==> src/rtl/mem_arbiter_pkg.sv <==
// Shared constants for the main-RAM arbiter and the RAM it fronts.
package mem_arb_pkg;

  localparam int DEF_ADDR_WIDTH = 15;
  localparam int DEF_DATA_WIDTH = 8;

  // Read-return owner tag: tells which master the RAM data belongs to.
  typedef logic [1:0] owner_t;
  localparam owner_t OWNER_NONE = 2'd0;
  localparam owner_t OWNER_A    = 2'd1;
  localparam owner_t OWNER_B    = 2'd2;

  // Width of the starvation counter: enough to hold STARVE_LIMIT, never zero.
  function automatic int cnt_width(input int limit);
    return (limit < 1) ? 1 : $clog2(limit + 1);
  endfunction

endpackage

==> src/rtl/mem_arbiter_if.sv <==
// One master's request/grant/read-return bundle toward the RAM arbiter.
interface mem_arbiter_if #(
  parameter int ADDR_WIDTH = mem_arb_pkg::DEF_ADDR_WIDTH,
  parameter int DATA_WIDTH = mem_arb_pkg::DEF_DATA_WIDTH
) ();

  logic                  req;
  logic                  we;
  logic [ADDR_WIDTH-1:0] addr;
  logic [DATA_WIDTH-1:0] wdata;
  logic                  gnt;
  logic                  rvalid;
  logic [DATA_WIDTH-1:0] rdata;
  logic                  stall;

  modport master (
    output req, we, addr, wdata,
    input  gnt, rvalid, rdata, stall
  );

  modport slave (
    input  req, we, addr, wdata,
    output gnt, rvalid, rdata, stall
  );

endinterface

==> src/rtl/mem_arbiter.sv <==
// Two-master arbiter for the single-port main RAM. Port A (CPU) has
// priority; port B wins one grant after STARVE_LIMIT consecutive lost
// cycles. Grants are combinational, read returns are tagged one cycle later.
module mem_arbiter
  import mem_arb_pkg::*;
#(
  parameter int ADDR_WIDTH   = DEF_ADDR_WIDTH,
  parameter int DATA_WIDTH   = DEF_DATA_WIDTH,
  parameter int STARVE_LIMIT = 8
) (
  input  logic                  clk,
  input  logic                  rst,
  mem_arbiter_if.slave          a_if,
  mem_arbiter_if.slave          b_if,
  output logic                  mem_en,
  output logic                  mem_we,
  output logic [ADDR_WIDTH-1:0] mem_addr,
  output logic [DATA_WIDTH-1:0] mem_wdata,
  input  logic [DATA_WIDTH-1:0] mem_rdata
);

  localparam int              CNT_W   = cnt_width(STARVE_LIMIT);
  localparam logic [CNT_W-1:0] LIMIT_C = CNT_W'(STARVE_LIMIT);

  logic [CNT_W-1:0] wait_cnt_q, wait_cnt_d;
  owner_t           owner_q, owner_d;
  logic             starve_hit;
  logic             a_gnt, b_gnt;
  logic             a_rvalid, b_rvalid;

  // A limit of zero disables the override entirely (A strict priority).
  assign starve_hit = (STARVE_LIMIT != 0) && (wait_cnt_q == LIMIT_C);

  // Winner selection; nothing is granted while reset is held.
  always_comb begin
    a_gnt = 1'b0;
    b_gnt = 1'b0;
    if (!rst) begin
      if (b_if.req && (!a_if.req || starve_hit)) begin
        b_gnt = 1'b1;
      end else if (a_if.req) begin
        a_gnt = 1'b1;
      end
    end
  end

  // RAM bus mux from the winner; idle bus is all zeros.
  always_comb begin
    mem_en    = 1'b0;
    mem_we    = 1'b0;
    mem_addr  = '0;
    mem_wdata = '0;
    if (a_gnt) begin
      mem_en    = 1'b1;
      mem_we    = a_if.we;
      mem_addr  = a_if.addr;
      mem_wdata = a_if.wdata;
    end else if (b_gnt) begin
      mem_en    = 1'b1;
      mem_we    = b_if.we;
      mem_addr  = b_if.addr;
      mem_wdata = b_if.wdata;
    end
  end

  // Next owner tag: only a granted read expects data back next cycle.
  always_comb begin
    owner_d = OWNER_NONE;
    if (a_gnt && !a_if.we) begin
      owner_d = OWNER_A;
    end else if (b_gnt && !b_if.we) begin
      owner_d = OWNER_B;
    end
  end

  // Consecutive-loss counter for B: saturates at the limit, clears on grant or idle.
  always_comb begin
    wait_cnt_d = wait_cnt_q;
    if (b_gnt || !b_if.req) begin
      wait_cnt_d = '0;
    end else if (wait_cnt_q != LIMIT_C) begin
      wait_cnt_d = wait_cnt_q + CNT_W'(1);
    end
  end

  // State registers with synchronous reset.
  always_ff @(posedge clk) begin
    if (rst) begin
      owner_q    <= OWNER_NONE;
      wait_cnt_q <= '0;
    end else begin
      owner_q    <= owner_d;
      wait_cnt_q <= wait_cnt_d;
    end
  end

  // A read in flight when reset arrives is dropped, hence the rst gating.
  assign a_rvalid = (owner_q == OWNER_A) && !rst;
  assign b_rvalid = (owner_q == OWNER_B) && !rst;

  assign a_if.gnt    = a_gnt;
  assign a_if.rvalid = a_rvalid;
  assign a_if.rdata  = a_rvalid ? mem_rdata : '0;
  assign a_if.stall  = a_if.req & ~a_gnt;

  assign b_if.gnt    = b_gnt;
  assign b_if.rvalid = b_rvalid;
  assign b_if.rdata  = b_rvalid ? mem_rdata : '0;
  assign b_if.stall  = b_if.req & ~b_gnt;

endmodule

==> src/flat_wrapper.sv <==
// flat-port wrapper written by rule: the top's interface ports become plain ports
module mem_arbiter_flat import mem_arb_pkg::*;
#(
  parameter int ADDR_WIDTH   = DEF_ADDR_WIDTH,
  parameter int DATA_WIDTH   = DEF_DATA_WIDTH,
  parameter int STARVE_LIMIT = 8
)
  (clk, rst, mem_en, mem_we, mem_addr, mem_wdata, mem_rdata, a_if_req, a_if_we, a_if_addr, a_if_wdata, a_if_gnt, a_if_rvalid, a_if_rdata, a_if_stall, b_if_req, b_if_we, b_if_addr, b_if_wdata, b_if_gnt, b_if_rvalid, b_if_rdata, b_if_stall);
  mem_arbiter_if #(.ADDR_WIDTH(ADDR_WIDTH), .DATA_WIDTH(DATA_WIDTH)) a_if_i ();
  mem_arbiter_if #(.ADDR_WIDTH(ADDR_WIDTH), .DATA_WIDTH(DATA_WIDTH)) b_if_i ();
  input  logic clk;
  input  logic rst;
  output logic mem_en;
  output logic mem_we;
  output logic [ADDR_WIDTH-1:0] mem_addr;
  output logic [DATA_WIDTH-1:0] mem_wdata;
  input  logic [DATA_WIDTH-1:0] mem_rdata;
  input wire logic [$bits(a_if_i.req)-1:0] a_if_req;
  input wire logic [$bits(a_if_i.we)-1:0] a_if_we;
  input wire logic [$bits(a_if_i.addr)-1:0] a_if_addr;
  input wire logic [$bits(a_if_i.wdata)-1:0] a_if_wdata;
  output wire logic [$bits(a_if_i.gnt)-1:0] a_if_gnt;
  output wire logic [$bits(a_if_i.rvalid)-1:0] a_if_rvalid;
  output wire logic [$bits(a_if_i.rdata)-1:0] a_if_rdata;
  output wire logic [$bits(a_if_i.stall)-1:0] a_if_stall;
  input wire logic [$bits(b_if_i.req)-1:0] b_if_req;
  input wire logic [$bits(b_if_i.we)-1:0] b_if_we;
  input wire logic [$bits(b_if_i.addr)-1:0] b_if_addr;
  input wire logic [$bits(b_if_i.wdata)-1:0] b_if_wdata;
  output wire logic [$bits(b_if_i.gnt)-1:0] b_if_gnt;
  output wire logic [$bits(b_if_i.rvalid)-1:0] b_if_rvalid;
  output wire logic [$bits(b_if_i.rdata)-1:0] b_if_rdata;
  output wire logic [$bits(b_if_i.stall)-1:0] b_if_stall;
  assign a_if_i.req = a_if_req;
  assign a_if_i.we = a_if_we;
  assign a_if_i.addr = a_if_addr;
  assign a_if_i.wdata = a_if_wdata;
  assign a_if_gnt = a_if_i.gnt;
  assign a_if_rvalid = a_if_i.rvalid;
  assign a_if_rdata = a_if_i.rdata;
  assign a_if_stall = a_if_i.stall;
  assign b_if_i.req = b_if_req;
  assign b_if_i.we = b_if_we;
  assign b_if_i.addr = b_if_addr;
  assign b_if_i.wdata = b_if_wdata;
  assign b_if_gnt = b_if_i.gnt;
  assign b_if_rvalid = b_if_i.rvalid;
  assign b_if_rdata = b_if_i.rdata;
  assign b_if_stall = b_if_i.stall;
  mem_arbiter #(.ADDR_WIDTH(ADDR_WIDTH), .DATA_WIDTH(DATA_WIDTH), .STARVE_LIMIT(STARVE_LIMIT)) u_core (.clk(clk), .rst(rst), .a_if(a_if_i), .b_if(b_if_i), .mem_en(mem_en), .mem_we(mem_we), .mem_addr(mem_addr), .mem_wdata(mem_wdata), .mem_rdata(mem_rdata));
endmodule
==> config.mk <==
export PLATFORM = ihp-sg13g2
export DESIGN_NAME = mem_arbiter_flat
export DESIGN_NICKNAME = d
export VERILOG_FILES = /design/src/rtl/mem_arbiter_pkg.sv /design/src/rtl/mem_arbiter_if.sv /design/src/rtl/mem_arbiter.sv /design/src/flat_wrapper.sv
export SDC_FILE = /design/constraint.sdc
export NUM_CORES = 1
export LEC_CHECK = 0
export BUFFER_PORTS_ARGS = -buffer_cell sg13g2_buf_2
export CAP_MARGIN = 10
export CORE_MARGIN = 17
export CORE_UTILIZATION = 35
export CTS_CLUSTER_DIAMETER = 200
export DETAILED_ROUTE_END_ITERATION = 6
export PLACE_DENSITY = 0.88
export SLEW_MARGIN = 10
export SYNTH_ARGS = -nofsm -noshare
export SYNTH_HDL_FRONTEND = slang
export SYNTH_SLANG_ARGS = --single-unit
==> constraint.sdc <==
create_clock -name clk -period 1 [get_ports clk]
set_clock_uncertainty 0.05 [all_clocks]
set_input_delay 0.15 -clock clk [delete_from_list [all_inputs] [get_ports clk]]
set_output_delay 0.15 -clock clk [all_outputs]
set_load 0.01 [all_outputs]
==> out/results.txt, run 1 <==
sort of element at the start of the critical path: register
Inserted Diodes: 0
die outline area: 10600 um2
synthesized netlist cell count: 146
Crit Path Class: reg2out
number of standard cells in the layout, taps in and fillers out: 293
num ports: 107
final setup violation count: 29
largest net degree at the start of global routing: 9
Detail Placement HPWL: 5720 um
Detailed Route WL: 6620 um
post-synthesis to final-layout area growth: 84.4%
number of optimization iterations in the first detailed-route pass: 4
clock group share of total power: 0.157
Yosys warning total: 1
Starting DRT DRC Count: 86
status: complete, but fails checks
Sw Ratio: 0.278
worst slew margin relative to its limit: 0.938
unrepaired setup endpoints after global routing: yes
Post-Synthesis Cell Area: 1660 um2
Final TNS setup: -6.26 ns
CP Data Required Time: 0.80 ns
flop-to-flop setup slack: 0 ns
utilization after layout: 0.699
data arrival time of the worst path: 1.05 ns
Cell Rows: 17
fraction of the yosys area taken by sequential cells: 0.177
CTS max path bufs: 2
vias in the first global route: 1490
placement-stage worst setup slack: -0.130 ns
CTS tree: done
sequential cell area in the final layout: 296 um2
pins over their fanout limit: 0
Final Net Count: 355
post-synthesis register bit count: 6
width of the die: 103 um
worst slack on hold paths: 0.0769 ns
commonest non-fill, non-tap cells in the layout: sg13g2_buf_2, sg13g2_nand3_1, sg13g2_buf_1
via count: 1505
Yosys cell types: 24
DRC violations left: 0
P_leak: 104 nW
drt wl/cell: 22.6 um
placed insts: 283
part of the power in combinational logic: 0.406
share of total power in sequential cells: 0.437
routability-driven placement congestion ratio: 0.567
Antenna Nets Post-Route: 0
fraction of final layout cells with drive strength greater than 1: 0.546
Net Switching: 211 uW
Clk Tree Root Cell: sg13g2_buf_2
most common library cell in the layout ignoring fill and taps: sg13g2_buf_2
least setup slack across all paths after layout: -0.251 ns
post-route clock period utilization: 1.25
CTS H-Tree Depth: 1
all-layer global routing usage: 0.0862
Post-CTS Hold Buffers: 0
vertical die dimension: 103 um
Initial Util: 0.379
CP max FO: 8
critical path capture point type: output pin
Hold WC Path Type: in2reg
min cycle time layout: 1.25 ns
hold violation count in the final report: 0
insertion delay to the later sink of the worst-skew pair: 0.15 ns
area taken by multi-input logic gates: 1230 um2
Vias/cell: 5.14
placeable core area: 4380 um2
pin slew with the least headroom to its limit: 0.155 ns
cell area reported after detailed placement: 2890 um2
number of violations of the max-capacitance limit: 0
initial antenna violation count: 0
Int Power: 547 uW
Finished Cell Area: 3060 um2
VDD IR max: 0.00433 V
final slew viol count: 0
number of filler instances in the final layout: 247
port buffer count: 106
number of sinks driven by the clock tree: 6
remaining global-route overflow: 0
synthesized area per cell: 11.4 um2
clock edge transition at the registers on the reported setup and hold paths: 0.04 ns
number of tap cells added at floorplan: 0
wire length of the first global-routing pass: 10200 um
overall power after layout: 758 uW
total power divided by cell area: 248 nW/um2
failing checks: setup timing
FMAX: 799 MHz
clock buffer count from CTS: 3
synthesized netlist by cell type, drive strengths merged:
| master | number | area share |
|---|---|---|
| xor2 | 1 | 0.0087 |
| dfrbpq | 6 | 0.18 |
| inv | 3 | 0.0098 |
| nor2b | 1 | 0.0055 |
| or2 | 1 | 0.0055 |
| nand3b | 1 | 0.0077 |
| nand2b | 3 | 0.016 |
| nor2 | 7 | 0.031 |
| nor4 | 1 | 0.0066 |
| nand3 | 48 | 0.26 |
| a21oi | 26 | 0.14 |
| nand2 | 3 | 0.013 |
| tiehi | 1 | 0.0044 |
| and2 | 19 | 0.10 |
| nor3 | 4 | 0.035 |
| o21ai | 2 | 0.011 |
| and4 | 1 | 0.0098 |
| nand4 | 1 | 0.0066 |
| xnor2 | 1 | 0.0087 |
| buf | 16 | 0.14 |
power by group through the flow:
stage / combinational [mW] / sequential [mW] / clock [mW]
final: 0.308 / 0.331 / 0.119
after global placement: 0.290 / 0.334 / 0
after global routing: 0.336 / 0.331 / 0.139
after CTS: 0.301 / 0.331 / 0.125
after detailed placement: 0.296 / 0.335 / 0
after floorplan: 0.145 / 0.335 / 0
path summary, 6_finish.rpt:
path / to / cells after the start / from
setup / recovery: mem_addr[12] / 7 / u_core.wait_cnt_q[0]$_SDFFE_PP0P_
setup reg to reg: u_core.owner_q[1]$_SDFF_PP0_ / 7 / u_core.wait_cnt_q[0]$_SDFFE_PP0P_
hold reg to reg: u_core.wait_cnt_q[3]$_SDFFE_PP0P_ / 3 / u_core.wait_cnt_q[3]$_SDFFE_PP0P_
hold / removal: u_core.owner_q[0]$_SDFF_PP0_ / 2 / a_if_we
cells by family (layout without fill, tap and decap cells):
kind of cell              count (synthesis)  in the layout  synth area share
and+or+nand+nor                          90             90             0.503
DFF                                       6              6             0.177
other                                     1              6           0.00437
AOI/OAI and AO/OA                        28             28             0.153
buffers and inverters                    19            161             0.145
xor gates and xnor gates                  2              2            0.0175
area by class of cell:
| cell class | instances | share of cell area |
|---|---|---|
| Tie cell | 6 | 0.0142 |
| Inverter | 3 | 0.00593 |
| Clock buffer | 3 | 0.00889 |
| Sequential cell | 6 | 0.0966 |
| Timing Repair Buffer | 155 | 0.473 |
| Multi-Input combinational cell | 120 | 0.401 |
worst max-delay path, stage by stage (launching register included):
cell,delay (ns)
sg13g2_dfrbpq_1,0.18
sg13g2_nand2b_1,0.09
sg13g2_o21ai_1,0.10
sg13g2_buf_2,0.12
sg13g2_buf_4,0.12
sg13g2_nand3_1,0.11
sg13g2_a21oi_2,0.08
sg13g2_buf_2,0.09
state kept, by name, indices dropped and copies added (netlist names):
name,cells
u_core.owner_q,2
u_core.wait_cnt_q,4
timing repair:
item                       in CTS  in global routing
setup buffers                   6                  1
pin swaps                      20                 30
gates resized for setup         5                 13
setup endpoints to repair      38                 45
layer usage:
metal / wire length [um] / vias up / GRT usage
Metal1: - / 803 / -
Metal2: 3530 / 661 / 0.234
Metal3: 2880 / 41 / 0.124
Metal4: 205 / 0 / 0.00184
Metal5: 0 / - / 0
Power figures use the tool's default switching activity.
==> inputs of run 2 (changes only) <==
--- a/config.mk
+++ b/config.mk
@@ -11,6 +11,7 @@
 export CORE_UTILIZATION = 35
 export CTS_CLUSTER_DIAMETER = 200
 export DETAILED_ROUTE_END_ITERATION = 6
+export GPL_TIMING_DRIVEN = 0
 export PLACE_DENSITY = 0.88
 export SLEW_MARGIN = 10
 export SYNTH_ARGS = -nofsm -noshare
==> out/results.txt, run 2 (synthesis results as in run 1) <==
status: complete, but fails checks
failing checks: setup timing
chain of cells forming the critical path: or2_1 -> o21ai_1 -> buf_4 -> buf_8 -> buf_16 -> nand3_1 -> a21oi_2 -> buf_2
least setup slack across all paths after layout: -0.302 ns
commonest non-fill, non-tap cells in the layout: sg13g2_buf_2, sg13g2_nand3_1, sg13g2_buf_1, sg13g2_a21oi_2, sg13g2_and2_1
sort of element at the start of the critical path: register
clock buffer count from CTS: 3
worst slew margin relative to its limit: 0.899
CP Data Required Time: 0.80 ns
Crit Path Class: reg2out
Starting DRT DRC Count: 51
Hold WC Path Type: in2reg
placeable core area: 4380 um2
overall power after layout: 788 uW
FMAX: 768 MHz
total power divided by cell area: 247 nW/um2
Inserted Diodes: 0
insertion delay to the later sink of the worst-skew pair: 0.14 ns
via count: 1433
number of violations of the max-capacitance limit: 0
Finished Cell Area: 3180 um2
number of standard cells in the layout, taps in and fillers out: 288
final setup violation count: 29
pins over their fanout limit: 0
post-synthesis to final-layout area growth: 91.8%
initial antenna violation count: 0
Detail Placement HPWL: 5350 um
vias in the first global route: 1426
largest net degree at the start of global routing: 9
post-route clock period utilization: 1.30
CTS max path bufs: 2
top register by number of flip-flops: u_core.wait_cnt_q
num ports: 107
Antenna Nets Post-Route: 0
vertical die dimension: 103 um
port buffer count: 105
Initial Util: 0.379
dominant delay contributor by cell family on the critical path: buffers and inverters
sum of routed wire segments on Metal2: 3450 um
min cycle time layout: 1.30 ns
data arrival time of the worst path: 1.10 ns
unrepaired setup endpoints after global routing: yes
total length of routed Metal3 wires: 3030 um
Final TNS setup: -7.05 ns
detailed-routed wire length on Metal4: 108 um
fraction of final layout cells with drive strength greater than 1: 0.583
number of sinks driven by the clock tree: 6
number of tap cells added at floorplan: 0
placed insts: 271
Clk Tree Root Cell: sg13g2_buf_2
die outline area: 10600 um2
registers with the highest flip-flop counts: u_core.wait_cnt_q: 4 flops, u_core.owner_q: 2 flops
number of optimization iterations in the first detailed-route pass: 4
hold violation count in the final report: 0
width of the die: 103 um
Vias/cell: 4.98
Cell Rows: 17
number of flip-flops under the largest register name: 4
cell with the largest stage delay on the worst path: sg13g2_dfrbpq_2
CTS H-Tree Depth: 1
wire length of the first global-routing pass: 9730 um
routability-driven placement congestion ratio: 0.570
VDD IR max: 0.00154 V
CP max FO: 8
all-layer global routing usage: 0.0815
critical path capture point type: output pin
Detailed Route WL: 6600 um
drt wl/cell: 22.9 um
delay of the slowest cell on the worst path: 0.19 ns
remaining global-route overflow: 0
worst path bufs/invs: 4
most common library cell in the layout ignoring fill and taps: sg13g2_buf_2
P_leak: 104 nW
DRC violations left: 0
pin slew with the least headroom to its limit: 0.254 ns
cell area reported after detailed placement: 2850 um2
clock edge transition at the registers on the reported setup and hold paths: 0.04 ns
Final Net Count: 350
CTS tree: done
final slew viol count: 0
[run 2: changes by cell type in the layout (fill, tap and decap cells not counted), sizes merged]
| cell | change |
|---|---|
| buf | -5 |
[run 2: layout make-up]
class                      instances  area [um2]
buffer                            16         225
inverter                           3        20.0
tie                                6        43.5
multi-input combinational        120        1240
clock buffer                       3        27.2
fill                             230        1200
sequential                         6         305
timing repair buffer             134        1330
[run 2: metrics by stage]
stage / setup WS (ns) / hold slack [ns] / utilization
after floorplan: 0.0000165 / 0.156 / -
after global placement: -0.172 / 0.231 / 0.626
after detailed placement: -0.336 / 0.237 / 0.651
after CTS: -0.296 / 0.0890 / 0.707
after global routing: -0.357 / 0.0900 / 0.727
final: -0.302 / 0.0929 / 0.727
[run 2: layer usage]
| layer | share of wire | vias to the layer above | GRT usage |
|---|---|---|---|
| Metal4 | 0.016 | 2 | 0.00276 |
| Metal5 | 0.00045 | - | 0 |
| Metal2 | 0.52 | 612 | 0.209 |
| Metal1 | - | 795 | - |
| Metal3 | 0.46 | 24 | 0.126 |
[run 2: worst paths after layout]
kind	from	end	slack, ns	cells past startpoint
max	u_core.wait_cnt_q[2]$_SDFFE_PP0P_	mem_addr[5]	-0.30	8
min	b_if_we	u_core.owner_q[1]$_SDFF_PP0_	0.09	2
max reg2reg	u_core.wait_cnt_q[2]$_SDFFE_PP0P_	u_core.owner_q[1]$_SDFF_PP0_	-0.10	9
min reg2reg	u_core.wait_cnt_q[3]$_SDFFE_PP0P_	u_core.wait_cnt_q[3]$_SDFFE_PP0P_	0.28	2
[run 2: power breakdown]
| part | switching (mW) | total (mW) | internal (mW) |
|---|---|---|---|
| logic | 0.157 | 0.347 | 0.190 |
| clock network | 0.0478 | 0.107 | 0.0587 |
| registers | 0.00214 | 0.334 | 0.332 |
| total | 0.207 | 0.788 | 0.580 |
[run 2: repair_timing]
action | CTS | global route
pin swaps | 19 | 30
setup endpoints to repair | 47 | 47
resized for setup | 28 | 16
gates cloned | 0 | 0
hold buffers | 0 | 0
setup buffers | 12 | 3
==> inputs of run 3 (changes only) <==
--- a/config.mk
+++ b/config.mk
@@ -7,7 +7,7 @@
 export LEC_CHECK = 0
 export BUFFER_PORTS_ARGS = -buffer_cell sg13g2_buf_2
 export CAP_MARGIN = 10
-export CORE_MARGIN = 17
+export CORE_MARGIN = 30
 export CORE_UTILIZATION = 35
 export CTS_CLUSTER_DIAMETER = 200
 export DETAILED_ROUTE_END_ITERATION = 6
==> out/results.txt, run 3 (synthesis results as in run 1) <==
status: complete, but fails checks
failing checks: setup timing
number of flip-flops under the largest register name: 4
P_leak: 116 nW
launch point of the worst reg-to-reg path: u_core.wait_cnt_q[2]$_SDFFE_PP0P_
clock buffer count from CTS: 3
delay of the slowest cell on the worst path: 0.20 ns
Finished Cell Area: 3180 um2
remaining global-route overflow: 0
area taken by multi-input logic gates: 1230 um2
CP max FO: 4
cell area reported after detailed placement: 2850 um2
most common library cell in the layout ignoring fill and taps: sg13g2_buf_2
placement-stage worst setup slack: -0.321 ns
fraction of final layout cells with drive strength greater than 1: 0.574
Clk Tree Root Cell: sg13g2_buf_2
insertion delay to the later sink of the worst-skew pair: 0.14 ns
number of violations of the max-capacitance limit: 0
Initial Util: 0.358
pins over their fanout limit: 0
sequential cell area in the final layout: 305 um2
Post-CTS Hold Buffers: 0
data arrival time of the worst path: 1.10 ns
sum of routed wire segments on Metal2: 4390 um
Detail Placement HPWL: 6830 um
number of optimization iterations in the first detailed-route pass: 4
top register by number of flip-flops: u_core.wait_cnt_q
hold-critical path depth: 2
depth of the most critical reg-to-reg path: 8
port buffer count: 105
flop-to-flop setup slack: -0.06 ns
routability-driven placement congestion ratio: 0.602
number of tap cells added at floorplan: 0
min cycle time layout: 1.30 ns
Cell Rows: 18
final setup violation count: 29
Detailed Route WL: 8200 um
clock edge transition at the registers on the reported setup and hold paths: 0.04 ns
die outline area: 16600 um2
end of the worst hold path: u_core.owner_q[1]$_SDFF_PP0_
CP Data Required Time: 0.80 ns
number of filler instances in the final layout: 265
post-synthesis to final-layout area growth: 91.4%
final slew viol count: 0
FMAX: 771 MHz
drt wl/cell: 28.2 um
critical path capture point type: output pin
vias in the first global route: 1436
pin slew with the least headroom to its limit: 0.228 ns
initial antenna violation count: 0
CTS tree: done
all-layer global routing usage: 0.0626
least setup slack across all paths after layout: -0.297 ns
Final Net Count: 353
placeable core area: 4640 um2
Antenna Nets Post-Route: 0
unrepaired setup endpoints after global routing: yes
largest net degree at the start of global routing: 9
vertical die dimension: 129 um
total power divided by cell area: 249 nW/um2
cell with the largest stage delay on the worst path: sg13g2_dfrbpq_2
num ports: 107
overall power after layout: 791 uW
worst slew margin relative to its limit: 0.909
detailed-routed wire length on Metal4: 34 um
total length of routed Metal3 wires: 3780 um
CTS max path bufs: 2
post-route clock period utilization: 1.30
Crit Path Class: reg2out
chain of cells forming the critical path: or2_1 -> o21ai_1 -> buf_4 -> buf_8 -> buf_1 -> nand3_1 -> a21oi_2 -> buf_2
Starting DRT DRC Count: 63
worst slack on hold paths: 0.0801 ns
via count: 1471
startpoint of the most critical hold path: b_if_we
hold violation count in the final report: 0
Crit Reg-Reg Endpoint: u_core.owner_q[1]$_SDFF_PP0_
width of the die: 129 um
DRC violations left: 0
number of sinks driven by the clock tree: 6
sort of element at the start of the critical path: register
Inserted Diodes: 0
VDD IR max: 0.000679 V
Vias/cell: 5.05
Hold WC Path Type: in2reg
utilization after layout: 0.685
CTS H-Tree Depth: 1
commonest non-fill, non-tap cells in the layout: sg13g2_buf_2, sg13g2_nand3_1, sg13g2_buf_1
registers with the highest flip-flop counts: u_core.wait_cnt_q: 4 flops, u_core.owner_q: 2 flops
wire length of the first global-routing pass: 11000 um
==> run 3: cell count changes in the layout (fill, tap and decap cells not counted) <==
cell / delta
sg13g2_a21oi_2: -2
sg13g2_a21oi_1: +2
sg13g2_buf_2: +3
sg13g2_nor3_2: +1
sg13g2_nor3_1: -1
sg13g2_buf_1: +3
sg13g2_buf_4: -2
sg13g2_buf_8: -1
==> run 3: critical path, delay by kind of cell, from the launching register on <==
kind                   cells  cell delay [ns]
flip-flops                 1             0.20
buffers and inverters      4             0.38
AO/OA/AOI/OAI              2             0.17
AND/OR/NAND/NOR            2             0.21
==> run 3: power breakdown <==
group          internal, mW  total [mW]  switching [mW]
clock network        0.0588       0.112          0.0533
registers             0.332       0.334         0.00249
logic                 0.185       0.345           0.160
total                 0.576       0.791           0.216
==> run 3: what timing repair did <==
| item | 4_1_cts | 5_1_grt |
|---|---|---|
| gates cloned | 0 | 0 |
| pin swaps | 20 | 25 |
| resized for setup | 24 | 15 |
| setup buffers | 13 | 5 |
| endpoints found under the setup margin | 46 | 47 |
==> run 3: how the worst max path moves through the flow <==
stage	start	to	slack, ns	cells past startpoint
2_1_floorplan	u_core.wait_cnt_q[1]$_SDFFE_PP0P_	mem_we	0.00002	6
3_3_place_gp	rst	mem_addr[7]	-0.14	5
3_5_place_dp	u_core.wait_cnt_q[1]$_SDFFE_PP0P_	mem_addr[12]	-0.32	8
4_1_cts	u_core.wait_cnt_q[2]$_SDFFE_PP0P_	mem_addr[6]	-0.29	8
5_1_grt	u_core.wait_cnt_q[1]$_SDFFE_PP0P_	mem_addr[2]	-0.36	8
6_report	u_core.wait_cnt_q[2]$_SDFFE_PP0P_	mem_addr[0]	-0.30	8
==> run 3: final cells by class <==
class                      count  share of cell area
tie                            6              0.0137
multi-input combinational    120               0.388
sequential                     6              0.0959
clock buffer                   3             0.00857
timing repair buffer         137               0.416
inverter                       3             0.00628
buffer                        16              0.0708
==> run 3: metal layers <==
metal	track usage	up-vias	share of wire
Metal1	-	799	-
Metal2	0.156	660	0.54
Metal3	0.100	12	0.46
Metal4	0	0	0.0041
Metal5	0	-	0
==> run 3: stage by stage <==
step           cells  setup TNS (ns)
2_1_floorplan    151               0
3_3_place_gp     256           -3.20
3_5_place_dp     271           -6.69
4_1_cts          287           -7.27
5_1_grt          291           -9.39
6_report         291           -7.36
